`config.mk`:
```
export PLATFORM = asap7
export DESIGN_NAME = xor_mismatch_counter
export DESIGN_NICKNAME = d
export VERILOG_FILES = /design/src/rtl/xor_mismatch_counter.sv
export SDC_FILE = /design/constraint.sdc
export NUM_CORES = 1
export LEC_CHECK = 0
export BUFFER_PORTS_ARGS = -buffer_cell BUFx2_ASAP7_75t_R
export CAP_MARGIN = 20
export CORE_UTILIZATION = 30
export CORNER = BC
export CTS_CLUSTER_SIZE = 16
export DETAILED_ROUTE_END_ITERATION = 10
export PLACE_DENSITY = 0.46
export SETUP_SLACK_MARGIN = 15.0
export SKIP_LAST_GASP = 1
export SYNTH_ARGS = -nofsm -noshare
export SYNTH_HDL_FRONTEND = slang
export SYNTH_SLANG_ARGS = --single-unit
```
`constraint.sdc`:
```
# times in ps, capacitances in fF
create_clock -name clk -period 242 [get_ports clk]
set_input_delay 12.1 -clock clk [delete_from_list [all_inputs] [get_ports clk]]
set_output_delay 12.1 -clock clk [all_outputs]
set_load 1 [all_outputs]
```
`src/rtl/xor_mismatch_counter.sv`:
```
// ---------------------------------------------------------------------------
// xor_mismatch_counter
//
// Purpose:
//   Downstream stage of the gate-level XOR comparator. Every 1 on y_in means
//   streams A and B disagreed on that bit. The inputs pass through a two-stage
//   register pipeline that absorbs gate-delay glitches. Mismatches are then
//   counted over frames of FRAME_LEN valid bits, and the block reports a
//   per-frame error count and a pass/fail flag.
//
// Parameters:
//   FRAME_LEN  valid bits per frame (1 .. 2**CNT_W-1)
//   CNT_W      width of err_count and of the internal bit index
//   ERR_LIMIT  early-abort error threshold (1 .. FRAME_LEN)
//
// Ports:
//   clk          in   1      clock, rising edge
//   rst          in   1      asynchronous, active-high reset
//   y_in         in   1      XOR comparator output (1 = mismatch)
//   in_valid     in   1      y_in carries a frame bit this cycle
//   frame_start  in   1      one-cycle pulse that begins a new frame
//   busy         out  1      frame in progress
//   frame_done   out  1      one-cycle pulse: frame finished, results valid
//   frame_ok     out  1      last completed frame had zero mismatches
//   err_count    out  CNT_W  mismatches in the current or last frame
//
// Configuration macro:
//   XOR_EARLY_ABORT_EN  when defined, a frame ends as soon as its error
//                       count reaches ERR_LIMIT. When undefined, every frame
//                       runs the full FRAME_LEN bits and ERR_LIMIT is ignored.
// ---------------------------------------------------------------------------
module xor_mismatch_counter #(
    parameter int FRAME_LEN = 16,
    parameter int CNT_W     = 5,
    parameter int ERR_LIMIT = 4
) (
    input  logic             clk,
    input  logic             rst,
    input  logic             y_in,
    input  logic             in_valid,
    input  logic             frame_start,
    output logic             busy,
    output logic             frame_done,
    output logic             frame_ok,
    output logic [CNT_W-1:0] err_count
);

    localparam logic [CNT_W-1:0] LEN_C   = CNT_W'(FRAME_LEN);
    localparam logic [CNT_W-1:0] LIMIT_C = CNT_W'(ERR_LIMIT);

`ifdef XOR_EARLY_ABORT_EN
    localparam bit EARLY_ABORT = 1'b1;
`else
    localparam bit EARLY_ABORT = 1'b0;
`endif

    typedef enum logic [1:0] {
        IDLE  = 2'd0,
        COUNT = 2'd1,
        DONE  = 2'd2
    } state_t;

    state_t           r_state;
    logic [2:0]       r_stage1;
    logic [2:0]       r_stage2;
    logic [CNT_W-1:0] r_bitIdx;
    logic [CNT_W-1:0] r_errCount;
    logic             r_busy;
    logic             r_done;
    logic             r_ok;

    logic             w_sStart;
    logic             w_sValid;
    logic             w_sY;
    logic             w_accept;
    logic [CNT_W-1:0] w_nextIdx;
    logic [CNT_W-1:0] w_nextErr;
    logic             w_frameEnd;

    // The inputs travel as one {frame_start, in_valid, y_in} bundle through
    // two registers, so all three stay aligned. The FSM only sees stage 2.
    always_ff @(posedge clk or posedge rst) begin
        if (rst) begin
            r_stage1 <= '0;
            r_stage2 <= '0;
        end else begin
            r_stage1 <= {frame_start, in_valid, y_in};
            r_stage2 <= r_stage1;
        end
    end

    assign w_sStart = r_stage2[2];
    assign w_sValid = r_stage2[1];
    assign w_sY     = r_stage2[0];

    // A start restarts both counters from zero. A valid bit in the same cycle
    // is folded in as bit 0 of the new frame, which covers both a fresh start
    // and an abort-restart from COUNT. A frame ends on the bit that reaches
    // FRAME_LEN. With early abort, it also ends on the error that reaches
    // ERR_LIMIT.
    always_comb begin
        w_accept   = 1'b0;
        w_nextIdx  = (w_sStart ? '0 : r_bitIdx) + CNT_W'(w_sValid);
        w_nextErr  = (w_sStart ? '0 : r_errCount) + CNT_W'(w_sValid & w_sY);
        w_frameEnd = w_sValid &&
                     ((w_nextIdx == LEN_C) ||
                      (EARLY_ABORT && w_sY && (w_nextErr == LIMIT_C)));
        case (r_state)
            IDLE:    w_accept = w_sStart;
            COUNT:   w_accept = w_sStart || w_sValid;
            default: w_accept = 1'b0;
        endcase
    end

    // Frame FSM with registered outputs. DONE lasts exactly one cycle and
    // ignores any start. The err_count and frame_ok values hold through IDLE
    // until the next accepted start.
    always_ff @(posedge clk or posedge rst) begin
        if (rst) begin
            r_state    <= IDLE;
            r_bitIdx   <= '0;
            r_errCount <= '0;
            r_busy     <= 1'b0;
            r_done     <= 1'b0;
            r_ok       <= 1'b0;
        end else begin
            r_done <= 1'b0;
            case (r_state)
                IDLE, COUNT: begin
                    if (w_accept) begin
                        r_bitIdx   <= w_nextIdx;
                        r_errCount <= w_nextErr;
                        if (w_frameEnd) begin
                            r_state <= DONE;
                            r_busy  <= 1'b0;
                            r_done  <= 1'b1;
                            r_ok    <= (w_nextErr == '0);
                        end else begin
                            r_state <= COUNT;
                            r_busy  <= 1'b1;
                            if (w_sStart) begin
                                r_ok <= 1'b0;
                            end
                        end
                    end
                end
                DONE: begin
                    r_state <= IDLE;
                end
                default: begin
                    r_state <= IDLE;
                    r_busy  <= 1'b0;
                end
            endcase
        end
    end

    assign busy       = r_busy;
    assign frame_done = r_done;
    assign frame_ok   = r_ok;
    assign err_count  = r_errCount;

endmodule
```
`asap7_excerpts/config.mk`:
```
# Excerpt of asap7/config.mk
# A value set with ?= is a default, which the design's own settings replace.
export DONT_USE_CELLS          = *x1p*_ASAP7* *xp*_ASAP7*
export DONT_USE_CELLS          += SDF* ICG*
export IO_PLACER_H             ?= M4
export IO_PLACER_V             ?= M5
export MIN_ROUTING_LAYER       ?= M2
export MIN_CLK_ROUTING_LAYER   ?= M4
export MAX_ROUTING_LAYER       ?= M7
```
`asap7_excerpts/tech.lef`:
```
# Excerpt of asap7/lef/asap7_tech_1x_201209.lef
LAYER M1
  TYPE ROUTING ;
  DIRECTION VERTICAL ;
  PITCH 0.036 ;
  WIDTH 0.018 ;
END M1
LAYER M2
  TYPE ROUTING ;
  DIRECTION HORIZONTAL ;
  WIDTH 0.018 ;
  PITCH 0.045 0.036 ;
END M2
LAYER M3
  TYPE ROUTING ;
  DIRECTION VERTICAL ;
  PITCH 0.036 ;
  WIDTH 0.018 ;
END M3
LAYER M4
  TYPE ROUTING ;
  DIRECTION HORIZONTAL ;
  PITCH 0.048 ;
  WIDTH 0.024 ;
END M4
LAYER M5
  TYPE ROUTING ;
  DIRECTION VERTICAL ;
  PITCH 0.048 ;
  WIDTH 0.024 ;
END M5
LAYER M6
  TYPE ROUTING ;
  DIRECTION HORIZONTAL ;
  PITCH 0.064 ;
  WIDTH 0.032 ;
END M6
LAYER M7
  TYPE ROUTING ;
  DIRECTION VERTICAL ;
  PITCH 0.064 ;
  WIDTH 0.032 ;
  TYPE ROUTING ;
  DIRECTION VERTICAL ;
END M7
# Excerpt of asap7/lef/asap7sc7p5t_28_R_1x_220121a.lef
SITE asap7sc7p5t
  CLASS CORE ;
  SIZE 0.054 BY 0.270 ;
END asap7sc7p5t
```
`asap7_excerpts/setRC.tcl`:
```
# Excerpt of asap7/setRC.tcl
# kohm/um and fF/um, for estimates until the routed wires are extracted.
set_layer_rc -layer M2 -resistance 4.62311E-02 -capacitance 1.84542E-01
set_layer_rc -layer M3 -resistance 3.63251E-02 -capacitance 1.53955E-01
set_layer_rc -layer M4 -resistance 2.03083E-02 -capacitance 1.89434E-01
set_layer_rc -layer M5 -resistance 1.93005E-02 -capacitance 1.71593E-01
set_layer_rc -layer M6 -resistance 1.18619E-02 -capacitance 1.76146E-01
set_layer_rc -layer M7 -resistance 1.25311E-02 -capacitance 1.47030E-01
set_wire_rc -signal -resistance 3.23151E-02 -capacitance 1.73323E-01
set_wire_rc -clock -resistance 5.13971E-02 -capacitance 1.44549E-01
```
`asap7_excerpts/cells.lib`:
```
/* An excerpt, not the whole library; the values are those that the flow read. It holds, for a
   selection of cell families, the type with the most instances after synthesis of the first run. It
   also covers part of the worst setup path after layout of the first run. Delay tables are given
   for some arcs of that path. Of an arc's conditions, only those that set its delay on the path are
   kept. All files have the units and conditions of the first. Other cells, attributes and tables
   are omitted. */
/* asap7/lib/NLDM/asap7sc7p5t_AO_RVT_FF_nldm_211120.lib.gz */
library (asap7sc7p5t_AO_RVT_FF_nldm_211120) {
  delay_model : table_lookup;
  capacitive_load_unit (1,ff);
  leakage_power_unit : "1pW";
  time_unit : "1ps";
  voltage_unit : "1V";
  nom_temperature : 0;
  nom_voltage : 0.77;
  operating_conditions (PVT_0P77V_0C) {
    process : 1;
    temperature : 0;
    voltage : 0.77;
  }
  cell (AO21x1_ASAP7_75t_R) {
    area : 0.08748;
    leakage_power () {
      value : 82.0151;
    }
    pin (Y) {
      direction : output;
      function : "(A1 * A2) + (B)";
    }
    pin (A1) {
      direction : input;
      capacitance : 0.620008;
    }
    pin (A2) {
      direction : input;
      capacitance : 0.634173;
    }
    pin (B) {
      direction : input;
      capacitance : 0.634463;
    }
  }
}
/* asap7/lib/NLDM/asap7sc7p5t_INVBUF_RVT_FF_nldm_220122.lib.gz */
library (asap7sc7p5t_INVBUF_RVT_FF_nldm_211120) {
  cell (INVx1_ASAP7_75t_R) {
    area : 0.04374;
    leakage_power () {
      value : 32.6162;
    }
    pin (Y) {
      direction : output;
      function : "!A";
    }
    pin (A) {
      direction : input;
      capacitance : 0.683716;
    }
  }
}
/* asap7/lib/NLDM/asap7sc7p5t_OA_RVT_FF_nldm_211120.lib.gz */
library (asap7sc7p5t_OA_RVT_FF_nldm_211120) {
  lu_table_template (delay_template_7x7_x1) {
    variable_1 : input_net_transition;
    variable_2 : total_output_net_capacitance;
  }
  cell (OAI21x1_ASAP7_75t_R) {
    area : 0.11664;
    leakage_power () {
      value : 91.5746;
    }
    pin (Y) {
      direction : output;
      function : "(!A1 * !A2) + (!B)";
      timing () {
        related_pin : "B";
        timing_sense : negative_unate;
        timing_type : combinational;
        when : "(!A1 * A2)";
        cell_rise (delay_template_7x7_x1) {
          index_1 ("5, 10, 20, 40, 80, 160, 320");
          index_2 ("0.72, 1.44, 2.88, 5.76, 11.52, 23.04, 46.08");
          values ( \
            "4.5153, 5.54415, 7.57303, 11.4357, 19.1459, 34.3898, 64.7947", \
            "5.77036, 7.0775, 9.24196, 13.1404, 20.8487, 36.113, 66.6582", \
            "7.50921, 9.28714, 12.1151, 16.6274, 24.3531, 39.5391, 69.91", \
            "9.86958, 12.2873, 16.1448, 22.1334, 31.2917, 46.626, 77.0045", \
            "13.2078, 16.3835, 21.5228, 29.6533, 41.9807, 60.5372, 91.1939", \
            "17.9193, 22.0923, 29.0096, 39.9201, 56.6237, 81.5074, 118.539", \
            "24.5461, 30.0234, 39.1347, 53.7712, 76.0547, 110.118, 159.793" \
          );
        }
      }
    }
    pin (A1) {
      direction : input;
      capacitance : 1.23921;
    }
    pin (A2) {
      direction : input;
      capacitance : 1.07892;
    }
    pin (B) {
      direction : input;
      capacitance : 1.37889;
    }
  }
}
/* asap7/lib/NLDM/asap7sc7p5t_SIMPLE_RVT_FF_nldm_211120.lib.gz */
library (asap7sc7p5t_SIMPLE_RVT_FF_nldm_250407) {
  lu_table_template (delay_template_7x7) {
    variable_1 : input_net_transition;
    variable_2 : total_output_net_capacitance;
  }
  cell (NAND2x1_ASAP7_75t_R) {
    area : 0.08748;
    cell_leakage_power : 73.0228;
    leakage_power () {
      value : 73.0228;
    }
    pin (Y) {
      direction : output;
      function : "(!A) + (!B)";
    }
    pin (A) {
      direction : input;
      capacitance : 1.07898;
    }
    pin (B) {
      direction : input;
      capacitance : 1.08055;
    }
  }
  cell (OR5x1_ASAP7_75t_R) {
    area : 0.11664;
    pin (Y) {
      direction : output;
      function : "(A) + (B) + (C) + (D) + (E)";
      timing () {
        related_pin : "E";
        timing_sense : positive_unate;
        timing_type : combinational;
        cell_fall (delay_template_7x7) {
          index_1 ("5, 10, 20, 40, 80, 160, 320");
          index_2 ("0.72, 1.44, 2.88, 5.76, 11.52, 23.04, 46.08");
          values ( \
            "31.5083, 34.6834, 39.835, 48.3359, 63.0679, 90.3514, 143.77", \
            "32.3439, 35.5111, 40.6736, 49.1681, 63.9006, 91.1815, 144.6", \
            "33.7983, 36.968, 42.1233, 50.6051, 65.3382, 92.6386, 146.06", \
            "36.176, 39.3605, 44.5211, 53.0345, 67.7755, 95.0875, 148.482", \
            "39.1863, 42.4702, 47.7857, 56.4203, 71.3412, 98.781, 152.188", \
            "43.464, 46.8916, 52.3713, 61.2829, 76.4368, 104.05, 157.606", \
            "50.9656, 54.6716, 60.5459, 69.905, 85.5438, 113.487, 167.243" \
          );
        }
      }
    }
    pin (A) {
      direction : input;
      capacitance : 0.56734;
    }
    pin (B) {
      direction : input;
      capacitance : 0.522478;
    }
    pin (C) {
      direction : input;
      capacitance : 0.520474;
    }
    pin (D) {
      direction : input;
      capacitance : 0.52088;
    }
    pin (E) {
      direction : input;
      capacitance : 0.561649;
    }
  }
}
/* asap7/lib/NLDM/asap7sc7p5t_SEQ_RVT_FF_nldm_220123.lib */
library (asap7sc7p5t_SEQ_RVT_FF_nldm_220123) {
  lu_table_template (delay_template_7x7) {
    variable_1 : input_net_transition;
    variable_2 : total_output_net_capacitance;
  }
  cell (DFFASRHQNx1_ASAP7_75t_R) {
    area : 0.37908;
    leakage_power () {
      value : 190.671;
    }
    pin (QN) {
      direction : output;
      function : "IQN";
      timing () {
        related_pin : "CLK";
        timing_sense : non_unate;
        timing_type : rising_edge;
        cell_fall (delay_template_7x7) {
          index_1 ("5, 10, 20, 40, 80, 160, 320");
          index_2 ("0.72, 1.44, 2.88, 5.76, 11.52, 23.04, 46.08");
          values ( \
            "36.5224, 40.4407, 46.7566, 56.3899, 71.9257, 99.6584, 153.253", \
            "38.0546, 41.9779, 48.2945, 57.9249, 73.4601, 101.169, 154.744", \
            "40.8568, 44.7739, 51.0991, 60.73, 76.2625, 103.966, 157.508", \
            "45.0069, 48.9207, 55.2367, 64.8754, 80.4174, 108.155, 161.747", \
            "50.5199, 54.4289, 60.7485, 70.3828, 85.9414, 113.695, 167.257", \
            "57.7569, 61.6462, 67.9493, 77.5765, 93.1119, 120.851, 174.49", \
            "66.8251, 70.6945, 76.9778, 86.5942, 102.135, 129.85, 183.41" \
          );
        }
      }
    }
    pin (CLK) {
      direction : input;
      capacitance : 0.503152;
    }
    pin (D) {
      direction : input;
      capacitance : 0.623429;
    }
    pin (RESETN) {
      direction : input;
      capacitance : 0.802909;
    }
    pin (SETN) {
      direction : input;
      capacitance : 1.16446;
    }
    ff (IQN,IQNN) {
      clear : "!SETN";
      clocked_on : "CLK";
      next_state : "!D";
      preset : "!RESETN";
    }
  }
}
```
Cells and area after synthesis of the first run, for the excerpt's cell types

Cells by type:

| cell type                     | count | area of all instances (sq um) |
|---|---|---|
| DFFASRHQNx1                   | 21    | 7.961 |
| INVx1                         | 18    | 0.787 |
| AO21x1                        | 8     | 0.700 |
| OAI21x1                       | 7     | 0.816 |
| NAND2x1                       | 6     | 0.525 |
| OR5x1                         | 2     | 0.233 |
| types not in the excerpt (22) | 45    | 4.855 |
| all cells                     | 107   | 15.878 |

Worst setup path after layout of the first run, arc by arc

Extracted parasitics: loads include the wires, and delays are computed at the effective capacitance, not at the whole load.

Path kind: register to register
Launch clock arrival: 35.0 ps

Arc by arc:

| cell type   | timing arc | transitions  | wire delay to the input (ps) | slew at the input (ps) | fanout | load (fF) | cell delay (ps) | output arrival (ps) |
|---|---|---|---|---|---|---|---|---|
| DFFASRHQNx1 | CLK to QN  | rise to fall | 0.0                          | 26.0                   | 5      | 5.04      | 59.4            | 94.4 |
| OR3x1       | C to Y     | fall to fall | 0.3                          | 39.1                   | 4      | 2.97      | 31.9            | 126.6 |
| OR5x1       | E to Y     | fall to fall | 0.3                          | 20.5                   | 3      | 3.84      | 44.9            | 171.7 |
| XNOR2x1     | B to Y     | fall to fall | 0.3                          | 29.0                   | 2      | 1.35      | 20.9            | 192.9 |
| OR3x1       | C to Y     | fall to fall | 0.1                          | 13.7                   | 1      | 1.43      | 23.7            | 216.7 |
| OAI21x1     | B to Y     | fall to rise | 0.1                          | 13.1                   | 1      | 0.66      | 6.2             | 223.0 |

Arrival time: 223.0 ps
Required time: 266.4 ps
Path slack: 43.3 ps

==> results of run 1 <==
## sequential cells by signal, summed over array words and instances (netlist names)
register and cells:
err_count 5, r_bitIdx 5, r_stage1 3, r_stage2 3, r_state 2, busy 1
frame_done 1, frame_ok 1
## final cells by class
cell class                      count  area (um^2)
Tap cell                           52        1.516
Multi-Input combinational cell     62        6.576
Fill cell                         256        31.04
Timing Repair Buffer               23        1.706
Tie cell                           21       0.9185
Sequential cell                    21        7.961
Clock buffer                        4       0.2916
Inverter                           18       0.7873
## cells in the final DEF (no fill, tap or decap), drive strengths merged
master	count
AOI22	1
OR3	5
OR2	3
NOR2	2
DFFASRHQN	21
OAI22	1
AND2	3
AO22	1
AND3	5
OA211	2
OAI21	7
INV	18
BUF	27
NAND2	6
XNOR2	1
AOI221	1
AO21	9
OR4	3
TIEHI	21
NAND3	1
OR5	2
AOI21	4
AOI211	1
NOR3	1
OA21	3
## logic make-up after synthesis
group           after synthesis
simple gates                 31
compound gates               30
xor+xnor                      1
flops                        21
other cells                   1
buf+inv                      23
## worst max-delay path by stage
stage	slack [ps]	to	cells past startpoint	startpoint
CTS	43	err_count[4]	5	err_count[0]
detailed placement	46	err_count[4]	5	err_count[0]
global route	38	err_count[4]	5	err_count[0]
global placement	48	err_count[4]	5	err_count[0]
finish	43	err_count[4]	5	err_count[0]
floorplan	50	err_count[4]	6	r_stage2[1]
## layer usage
metal,routed length [um],track usage,vias to the layer above
M7,0,0,-
M6,0,0,0
M5,10,0.01972,0
M4,18,0.01416,10
M3,134,0.07999,52
M2,104,0.08548,593
M1,-,-,419
## per-stage QoR
stage	hold WS [ps]	power [mW]	area, um^2	setup slack [ps]
3_5_place_dp	13.20	0.1564	18.81	45.67
4_1_cts	5.383	0.2217	19.76	43.33
5_1_grt	6.062	0.2274	19.76	37.65
6_report	3.823	0.2192	19.76	43.35
3_3_place_gp	13.29	0.1556	18.81	47.73
2_1_floorplan	2.128	0.1513	16.75	50.20
## what timing repair did
item / 4_1_cts / 5_1_grt
hold buffers: 9 / 0
setup buffers: 0 / 0
endpoints found under the hold margin: 3 / 0
## power breakdown
group	internal, mW	switching [mW]	leakage, nW
registers	0.101	0.0107	2.32
logic	0.0209	0.0240	5.88
clock network	0.0222	0.0406	0.174
total	0.144	0.0753	8.38
==> parameters.txt, run 1 <==
Parameter                              Value

CTS
  Post-cts gate resize count    0
  H-tree levels    1
  Master cell of the clock root buffer    BUFx2_ASAP7_75t_R
  Clock input transition at the sequential cells of the worst setup and hold paths    26 ps
  Number of buffers inserted during clock tree synthesis    3
  Number of buffers on the longest clock path    2
  Clock insertion delay at the later pin of the skew report    35 ps
  Clock tree sinks    21
  CTS tree    done

Route
  WL/cell    1.333 um
  Remaining routing DRC violations    0
  Number of DRC markers after the initial detailed-route iteration    24
  Total Wirelength    268 um
  Iteration count of the initial detailed-routing pass    4
  Number of nets still failing antenna checks after routing    0
  Via/cell ratio    5.343
  Routed via count    1074

Finish
  Signed area change from the synthesized netlist to the final layout    24.42%
  Antenna cells    0
  Fraction of the core area covered by cells at the end of the flow    0.3889
  Filler-free cell count of the finished design    201
  Nets@finish    155
  Share of final-layout standard cells stronger than drive strength 1    0.2685

Critical path
  Crit path capture type    flop
  Origin of the critical flop-to-flop path    err_count[0]
  Crit path kind    flop to flop
  Maximum fanout along the worst path    5
  Critical path's slowest cell    DFFASRHQNx1_ASAP7_75t_R
  CP Data Required Time    266 ps
  Buffers & Inverters on Critical Path    0
  Kind of cell adding the most delay to the critical path    simple AND/OR/NAND/NOR gates
  Worst reg-to-reg setup slack    43 ps
  Arrival time of the worst setup path    223 ps
  CP Cell Sequence    OR3x1 -> OR5x1 -> XNOR2x1 -> OR3x1 -> OAI21x1
  Critical Path Start Type    flop
  FF-to-FF path depth    5
  Peak per-stage delay on the critical path    59 ps
  Worst R2R End    err_count[4]
  Cell mode on critical path    OR3x1_ASAP7_75t_R

Place
  RD Place Congestion    0.5006
  Final HPWL from detailed placement    190.6 um
  Number of cells after detailed placement    188
  IO Port Bufs    12

Logic synthesis
  Synth async-reset ratio    1.000
  Synth Instances    107
  Top FF cell, synth    DFFASRHQNx1_ASAP7_75t_R
  Post-synthesis simple-gate area fraction    0.1873
  Number of synthesized register bits    21
  Distinct cell type count after synthesis    28
  Share of the yosys chip area belonging to registers    0.5014
  Dominant cell by count in the synthesized netlist    DFFASRHQNx1_ASAP7_75t_R
  Area share of fa/ha/maj cells after synthesis    0
  Most area-hungry cell type in the Yosys netlist    DFFASRHQNx1_ASAP7_75t_R
  Share of the synthesized area in compound gates (AO/OA/AOI/OAI)    0.2158
  Dominant combinational cell family by area after synthesis    compound AO/OA/AOI/OAI gates
  Fraction of synthesized cell area in xor and xnor cells    0.01102
  Ranking of synthesized cells by area    DFFASRHQNx1_ASAP7_75t_R (50%), OAI21x1_ASAP7_75t_R (5.1%), INVx1_ASAP7_75t_R (5.0%)
  Share of the synthesized area in the top cell type    0.5014
  Avg Inst Size Synth    0.1484 um^2
  Most frequent cells after synthesis    DFFASRHQNx1_ASAP7_75t_R (21), INVx1_ASAP7_75t_R (18), AO21x1_ASAP7_75t_R (8)
  Synth warn    1
  Area of the mapped netlist    15.88 um^2

Pwr
  Static leakage    8.378 nW
  Power per Cell Area    11090 nW/um^2
  Maximum resistive drop on vdd    0.001902 V

Floorplan
  Core Region    50.80 um^2
  Die width    9.274 um
  Chip Height    9.274 um
  Core Rows    26
  Initial core utilization    0.3126
  Floorplan die area    86.01 um^2
  Ports placed on the boundary    13

Global route
  Final global-route overflow total    0
  First-pass GRT wire length    448 um
  Overall routing resource usage    0.04076
  Largest net degree at the start of global routing    22
  Number of global-route vias before repair    1018

STA
  Shortest period the worst path allows    198.7 ps
  Slew of the pin with the lowest slew margin    128.4 ps
  Upper clock frequency limit    5034 MHz
  Period Utilization, post-route    0.8209
  Number of failing hold endpoints at the final stage    0
  Relative max-transition margin    0.5987
  Final slew viol count    0
  Final-layout setup total negative slack    0 ps
  Unrepaired setup endpoints after global routing    false
  Final Skew    2.554 ps
  Final setup fails    0

Hold path
  Hold WC Path Type    primary input to asynchronous set/reset pin

Job
  Maximum Capacitance Violations    0

Status
  Status    finished clean
No activity file was read; power rests on OpenSTA's default activity.
==> run 2, diff against run 1 <==
Settings changed: PLACE_DENSITY 0.46 to 0.48.
Clock period 242 ps to 160 ps, I/O delays scaled along.
==> parameters.txt, run 2 (same netlist as run 1, synthesis figures left out) <==
Parameter                              Value

Status
  Status    finished, violations left (was finished clean)
  Violations in the final reports    setup timing

Finish
  Share of final-layout standard cells stronger than drive strength 1    0.3933 (was 0.2685)
  Antenna cells    0 (unchanged)
  Number of filler cells placed in the layout    291 (was 256)
  Fraction of the core area covered by cells at the end of the flow    0.4458 (was 0.3889)
  Commonest non-fill, non-tap cell in the layout    BUFx3_ASAP7_75t_R (was BUFx2_ASAP7_75t_R)
  Most frequent cells in the layout    BUFx3_ASAP7_75t_R (29), BUFx2_ASAP7_75t_R (24), DFFASRHQNx1_ASAP7_75t_R (21), TIEHIx1_ASAP7_75t_R (21), INVx1_ASAP7_75t_R (17) (was BUFx2_ASAP7_75t_R (25), DFFASRHQNx1_ASAP7_75t_R (21), TIEHIx1_ASAP7_75t_R (21))
  Nets@finish    184 (was 155)
  Signed area change from the synthesized netlist to the final layout    42.60% (was 24.42%)

Critical path
  Arrival time of the worst setup path    192 ps (was 223 ps)
  CP Cell Sequence    OR3x1 -> OR4x2 -> OAI21x1 -> OA211x2 -> AO21x2 (was OR3x1 -> OR5x1 -> XNOR2x1 -> OR3x1 -> OAI21x1)
  Crit path kind    flop to flop (unchanged)
  Critical path's slowest cell    DFFASRHQNx1_ASAP7_75t_R (unchanged)
  Buffers & Inverters on Critical Path    0 (unchanged)
  Peak per-stage delay on the critical path    46 ps (was 59 ps)
  CP Data Required Time    183 ps (was 266 ps)
  FF-to-FF path depth    5 (unchanged)
  Worst path depth    5 (unchanged)
  Kind of cell adding the most delay to the critical path    simple AND/OR/NAND/NOR gates (unchanged)
  Critical Path Start Type    flop (unchanged)
  Crit path capture type    flop (unchanged)
  Maximum fanout along the worst path    4 (was 5)

Global route
  Overall routing resource usage    0.04517 (was 0.04076)
  Largest net degree at the start of global routing    22 (unchanged)
  First-pass GRT wire length    504 um (was 448 um)
  GR Util M4    0.01653 (was 0.01416)
  Busiest layer in global routing    M2 (unchanged)
  Global Route M2 Usage    0.09497 (was 0.08548)
  GR M3 Demand/Resource    0.09410 (was 0.07999)
  Final global-route overflow total    0 (unchanged)
  Number of global-route vias before repair    1160 (was 1018)

STA
  Slew of the pin with the lowest slew margin    129.1 ps (was 128.4 ps)
  Final worst setup slack    -8.872 ps (was 43.35 ps)
  Number of failing hold endpoints at the final stage    0 (unchanged)
  Relative max-transition margin    0.5965 (was 0.5987)
  Shortest period the worst path allows    168.9 ps (was 198.7 ps)
  Final-layout setup total negative slack    -40.36 ps (was 0 ps)
  Unrepaired setup endpoints after global routing    true (was false)
  Final slew viol count    0 (unchanged)
  Final Skew    2.402 ps (was 2.554 ps)
  Final setup fails    9 (was 0)
  Period Utilization, post-route    1.055 (was 0.8209)
  Upper clock frequency limit    5922 MHz (was 5034 MHz)

CTS
  H-tree levels    1 (unchanged)
  Clock insertion delay at the later pin of the skew report    35 ps (about the same)
  CTS tree    done (unchanged)
  Clock tree sinks    21 (unchanged)
  Number of buffers on the longest clock path    2 (unchanged)
  Master cell of the clock root buffer    BUFx2_ASAP7_75t_R (unchanged)
  Clock input transition at the sequential cells of the worst setup and hold paths    27 ps (was 26 ps)
  Number of buffers inserted during clock tree synthesis    3 (unchanged)

Route
  Routed via count    1189 (was 1074)
  Remaining routing DRC violations    0 (unchanged)
  Total Wirelength    286 um (was 268 um)
  Routed length on M2    116 um (was 104 um)
  Number of nets still failing antenna checks after routing    0 (unchanged)
  Number of DRC markers after the initial detailed-route iteration    17 (was 24)
  Iteration count of the initial detailed-routing pass    2 (was 4)
  M4 Wirelength    17 um (was 18 um)
  Via/cell ratio    5.170 (was 5.343)
  WL/cell    1.243 um (was 1.333 um)
  M3 routed WL    146 um (was 134 um)

Pwr
  Sequential power share    0.394 (was 0.509)
  Switching power total    0.1223 mW (was 0.07529 mW)
  Static leakage    11.66 nW (was 8.378 nW)
  Maximum resistive drop on vdd    0.004094 V (was 0.001902 V)
  Clock share of power    0.325 (was 0.286)
  Cell Int Power    0.2806 mW (was 0.1439 mW)
  Power per Cell Area    17790 nW/um^2 (was 11090 nW/um^2)
  Switching share of total power    0.3036 (was 0.3435)
  Comb pwr share    0.281 (was 0.205)

Place
  IO Port Bufs    12 (unchanged)
  Worst slack after detailed placement    -9.808 ps (was 45.67 ps)
  Final HPWL from detailed placement    225.5 um (was 190.6 um)
  RD Place Congestion    0.4923 (was 0.5006)

Floorplan
  Initial core utilization    0.3126 (unchanged)
  Ports placed on the boundary    13 (unchanged)
  Core Region    50.80 um^2 (unchanged)
  Die width    9.274 um (unchanged)
  Core Rows    26 (unchanged)
  Chip Height    9.274 um (unchanged)
  Floorplan die area    86.01 um^2 (unchanged)

Hold path
  Hold WC Path Type    primary input to asynchronous set/reset pin (unchanged)

Job
  Maximum Capacitance Violations    0 (unchanged)
[run 2: cell count changes in the layout (fill, tap and decap cells not counted)]
cell / previous run / this run
BUFx3_ASAP7_75t_R: 2 / 29
BUFx6f_ASAP7_75t_R: 0 / 2
AND2x4_ASAP7_75t_R: 0 / 1
BUFx2_ASAP7_75t_R: 25 / 24
AND2x2_ASAP7_75t_R: 3 / 2
BUFx12_ASAP7_75t_R: 0 / 1
INVx1_ASAP7_75t_R: 18 / 17
INVx2_ASAP7_75t_R: 0 / 1
[run 2: layout make-up]
class	count	area (um^2)	area share
tie cells	21	0.9185	0.04057
well taps	52	1.516	0.06697
clock buffers	4	0.4520	0.01996
flip-flops and latches	21	7.961	0.3516
multi-input cells	62	6.634	0.2930
repair buffers	52	4.359	0.1925
inverters	18	0.8019	0.03542
[run 2: per-stage QoR]
step	total power [mW]	std cells	instance area (um^2)	hold WS, ps
floorplan	0.2295	127	16.83	-1.972
global placement	0.2591	212	21.02	9.146
detailed placement	0.2600	212	21.02	9.127
CTS	0.4028	226	22.22	1.465
global route	0.4157	230	22.64	2.932
finish	0.4029	230	22.64	0.1779
[run 2: power by group through the flow]
stage / Combinational (mW) / Sequential [mW] / Clock [mW]
2_1_floorplan: 0.0599 / 0.170 / 0
4_1_cts: 0.109 / 0.159 / 0.135
3_3_place_gp: 0.0959 / 0.163 / 0
6_report: 0.113 / 0.159 / 0.131
5_1_grt: 0.119 / 0.160 / 0.137
3_5_place_dp: 0.0966 / 0.163 / 0
[run 2: layer usage]
metal,vias to the layer above,share of wire
M7,-,0
M6,0,0
M5,0,0.021
M4,7,0.059
M3,42,0.51
M2,662,0.41
M1,478,-
[run 2: worst register-to-register path: stages (launching register included)]
cell,delay (ps)
DFFASRHQNx1_ASAP7_75t_R,46
OR3x1_ASAP7_75t_R,28
OR4x2_ASAP7_75t_R,36
OAI21x1_ASAP7_75t_R,13
OA211x2_ASAP7_75t_R,20
AO21x2_ASAP7_75t_R,15
[run 2: repair_timing]
action | CTS | global route
hold buffers | 9 | 0
hold endpoints to repair | 3 | 0
gates cloned | 0 | 0
setup buffers | 1 | 4
endpoints found under the setup margin | 14 | 14
gates resized for setup | 0 | 2
pin swaps | 6 | 1
[run 2: final timing paths]
check                            start            to  slack, ps
max                        r_bitIdx[1]      frame_ok         -9
min                                rst   r_bitIdx[0]        0.2
max reg2reg                r_bitIdx[1]      frame_ok         -9
min reg2reg                r_stage1[2]   r_stage2[2]         30
max in group asynchronous          rst  err_count[2]        138
min in group clk              in_valid   r_stage1[1]          4
==> run 3, diff against run 2 <==
Settings changed: CTS_BUF_LIST set to BUFx16f_ASAP7_75t_R.
==> parameters.txt, run 3 (same netlist as run 1, synthesis figures left out) <==
Parameter                              Value

Status
  Status    finished, violations left (unchanged)
  Violations in the final reports    setup timing (unchanged)

STA
  Number of failing hold endpoints at the final stage    0 (unchanged)
  Unrepaired setup endpoints after global routing    true (unchanged)
  Upper clock frequency limit    5995 MHz (was 5922 MHz)
  Hold WS    1.755 ps (was 0.1779 ps)
  Final setup fails    6 (was 9)
  Final worst setup slack    -6.797 ps (was -8.872 ps)
  Final slew viol count    0 (unchanged)
  Period Utilization, post-route    1.042 (was 1.055)
  Slew of the pin with the lowest slew margin    129.0 ps (was 129.1 ps)
  Final-layout setup total negative slack    -24.73 ps (was -40.36 ps)
  Relative max-transition margin    0.5968 (was 0.5965)
  Final Skew    1.268 ps (was 2.402 ps)
  Shortest period the worst path allows    166.8 ps (was 168.9 ps)

Critical path
  Peak per-stage delay on the critical path    42 ps (was 46 ps)
  Origin of the critical flop-to-flop path    r_bitIdx[2] (was r_bitIdx[1])
  Critical Path Start Type    flop (unchanged)
  Worst R2R End    frame_ok (unchanged)
  Worst reg-to-reg setup slack    -7 ps (was -9 ps)
  Arrival time of the worst setup path    181 ps (was 192 ps)
  FF-to-FF path depth    5 (unchanged)
  Crit path capture type    flop (unchanged)
  CP Cell Sequence    OR3x1 -> OR4x2 -> OAI21x1 -> OA211x2 -> AO21x2 (unchanged)
  Critical path's slowest cell    DFFASRHQNx1_ASAP7_75t_R (unchanged)
  Maximum fanout along the worst path    4 (unchanged)
  Crit path kind    flop to flop (unchanged)
  CP Data Required Time    175 ps (was 183 ps)

Floorplan
  Chip Height    9.274 um (unchanged)
  Ports placed on the boundary    13 (unchanged)
  Floorplan die area    86.01 um^2 (unchanged)
  Core Region    50.80 um^2 (unchanged)
  Die width    9.274 um (unchanged)
  Initial core utilization    0.3126 (unchanged)
  Core Rows    26 (unchanged)

Pwr
  Maximum resistive drop on vdd    0.005971 V (was 0.004094 V)
  Power per Cell Area    22760 nW/um^2 (was 17790 nW/um^2)
  Switching share of total power    0.2610 (was 0.3036)
  Pwr Total    0.5233 mW (was 0.4029 mW)
  Switching power total    0.1366 mW (was 0.1223 mW)
  Comb pwr share    0.213 (was 0.281)
  Sequential power share    0.308 (was 0.394)
  Clock share of power    0.479 (was 0.325)
  Cell Int Power    0.3867 mW (was 0.2806 mW)
  Static leakage    12.19 nW (was 11.66 nW)

CTS
  CTS tree    done (unchanged)
  Number of buffers on the longest clock path    2 (unchanged)
  Clock input transition at the sequential cells of the worst setup and hold paths    9 ps (was 27 ps)
  H-tree levels    1 (unchanged)
  Master cell of the clock root buffer    BUFx16f_ASAP7_75t_R (was BUFx2_ASAP7_75t_R)
  Clock insertion delay at the later pin of the skew report    29 ps (was 35 ps)
  Clock tree sinks    21 (unchanged)
  Number of buffers inserted during clock tree synthesis    3 (unchanged)

Global route
  Final global-route overflow total    0 (unchanged)
  Number of global-route vias before repair    1146 (was 1160)
  First-pass GRT wire length    499 um (was 504 um)
  Largest net degree at the start of global routing    22 (unchanged)
  Overall routing resource usage    0.04509 (was 0.04517)

Route
  Via/cell ratio    5.216 (was 5.170)
  Total Wirelength    288 um (was 286 um)
  Number of DRC markers after the initial detailed-route iteration    20 (was 17)
  Remaining routing DRC violations    0 (unchanged)
  Number of nets still failing antenna checks after routing    0 (unchanged)
  Iteration count of the initial detailed-routing pass    2 (unchanged)
  Routed via count    1184 (was 1189)
  WL/cell    1.269 um (was 1.243 um)

Job
  Maximum Capacitance Violations    0 (unchanged)

Finish
  Number of filler cells placed in the layout    286 (was 291)
  Total area of multi-input combinational cells    6.634 um^2 (unchanged)
  Most frequent cells in the layout    BUFx3_ASAP7_75t_R (29), DFFASRHQNx1_ASAP7_75t_R (21), TIEHIx1_ASAP7_75t_R (21) (was BUFx3_ASAP7_75t_R (29), BUFx2_ASAP7_75t_R (24), DFFASRHQNx1_ASAP7_75t_R (21), TIEHIx1_ASAP7_75t_R (21), INVx1_ASAP7_75t_R (17))
  Filler-free cell count of the finished design    227 (was 230)
  Signed area change from the synthesized netlist to the final layout    44.81% (was 42.60%)
  Antenna cells    0 (unchanged)
  Commonest non-fill, non-tap cell in the layout    BUFx3_ASAP7_75t_R (unchanged)
  Share of final-layout standard cells stronger than drive strength 1    0.3829 (was 0.3933)
  Nets@finish    181 (was 184)
  Combined flip-flop and latch cell area    7.961 um^2 (unchanged)

Hold path
  Hold path endpoint    r_stage1[2]
  Hold path startpoint    frame_start
  Worst hold path depth    3
  Hold WC Path Type    primary input to flop (was primary input to asynchronous set/reset pin)

Place
  RD Place Congestion    0.4923 (unchanged)
  Worst slack after detailed placement    -9.808 ps (unchanged)
  Number of cells after detailed placement    212 (unchanged)
  IO Port Bufs    12 (unchanged)
  Final HPWL from detailed placement    225.5 um (unchanged)
## run 3: cell count changes in the layout (fill, tap and decap cells not counted)
cell,change
BUFx2_ASAP7_75t_R,-6
BUFx16f_ASAP7_75t_R,+3
BUFx12_ASAP7_75t_R,-1
INVx2_ASAP7_75t_R,+1
## run 3: power by group through the flow
stage / Sequential, mW / Clock (mW) / Combinational [mW]
6_report: 0.161 / 0.251 / 0.112
2_1_floorplan: 0.170 / 0 / 0.0599
4_1_cts: 0.161 / 0.255 / 0.107
3_3_place_gp: 0.163 / 0 / 0.0959
5_1_grt: 0.162 / 0.259 / 0.117
3_5_place_dp: 0.163 / 0 / 0.0966
## run 3: layout make-up
cell class / instances / share of cell area
flip-flops and latches: 21 / 0.3462
multi-input cells: 62 / 0.2885
repair buffers: 49 / 0.1801
well taps: 52 / 0.06595
clock buffers: 3 / 0.04185
tie cells: 21 / 0.03995
inverters: 18 / 0.03488
clock inverters: 1 / 0.002536
## run 3: metrics by stage
stage	utilization	cell area, um^2
6_report	0.4526	22.99
5_1_grt	0.4526	22.99
4_1_cts	0.4443	22.57
3_5_place_dp	0.4139	21.02
3_3_place_gp	0.4139	21.02
2_1_floorplan	-	16.83
## run 3: critical path: cells and delay by family, from the launching register on
| kind | cells | cell delay (ps) |
|---|---|---|
| compound gates | 3 | 47 |
| simple gates | 2 | 63 |
| flops | 1 | 42 |
## run 3: timing repair
action                                 4_1_cts  5_1_grt
hold buffers                                 6        0
endpoints found under the hold margin        3        0
gates resized for setup                      0        2
pin swaps                                    5        1
setup buffers                                1        4
setup endpoints to repair                   14       14
gates cloned                                 0        0
## run 3: worst max path at each step
stage                      startpoint        to  slack, ps  depth (start not counted)
final                     r_bitIdx[2]  frame_ok         -7                          5
after CTS                 r_stage2[1]  frame_ok         -7                          6
after floorplan           r_stage2[1]  frame_ok        -26                          6
after detailed placement  r_bitIdx[1]  frame_ok        -10                          5
after global placement    r_stage2[1]  frame_ok         -8                          6
after global routing      r_stage2[1]  frame_ok        -11                          6
## run 3: per-layer routing
layer,wire length [um],track usage,vias to the layer above
M7,0,0,-
M6,0,0,0
M5,7,0.01331,0
M4,20,0.02030,10
M3,145,0.09265,45
M2,115,0.09282,657
M1,-,-,472
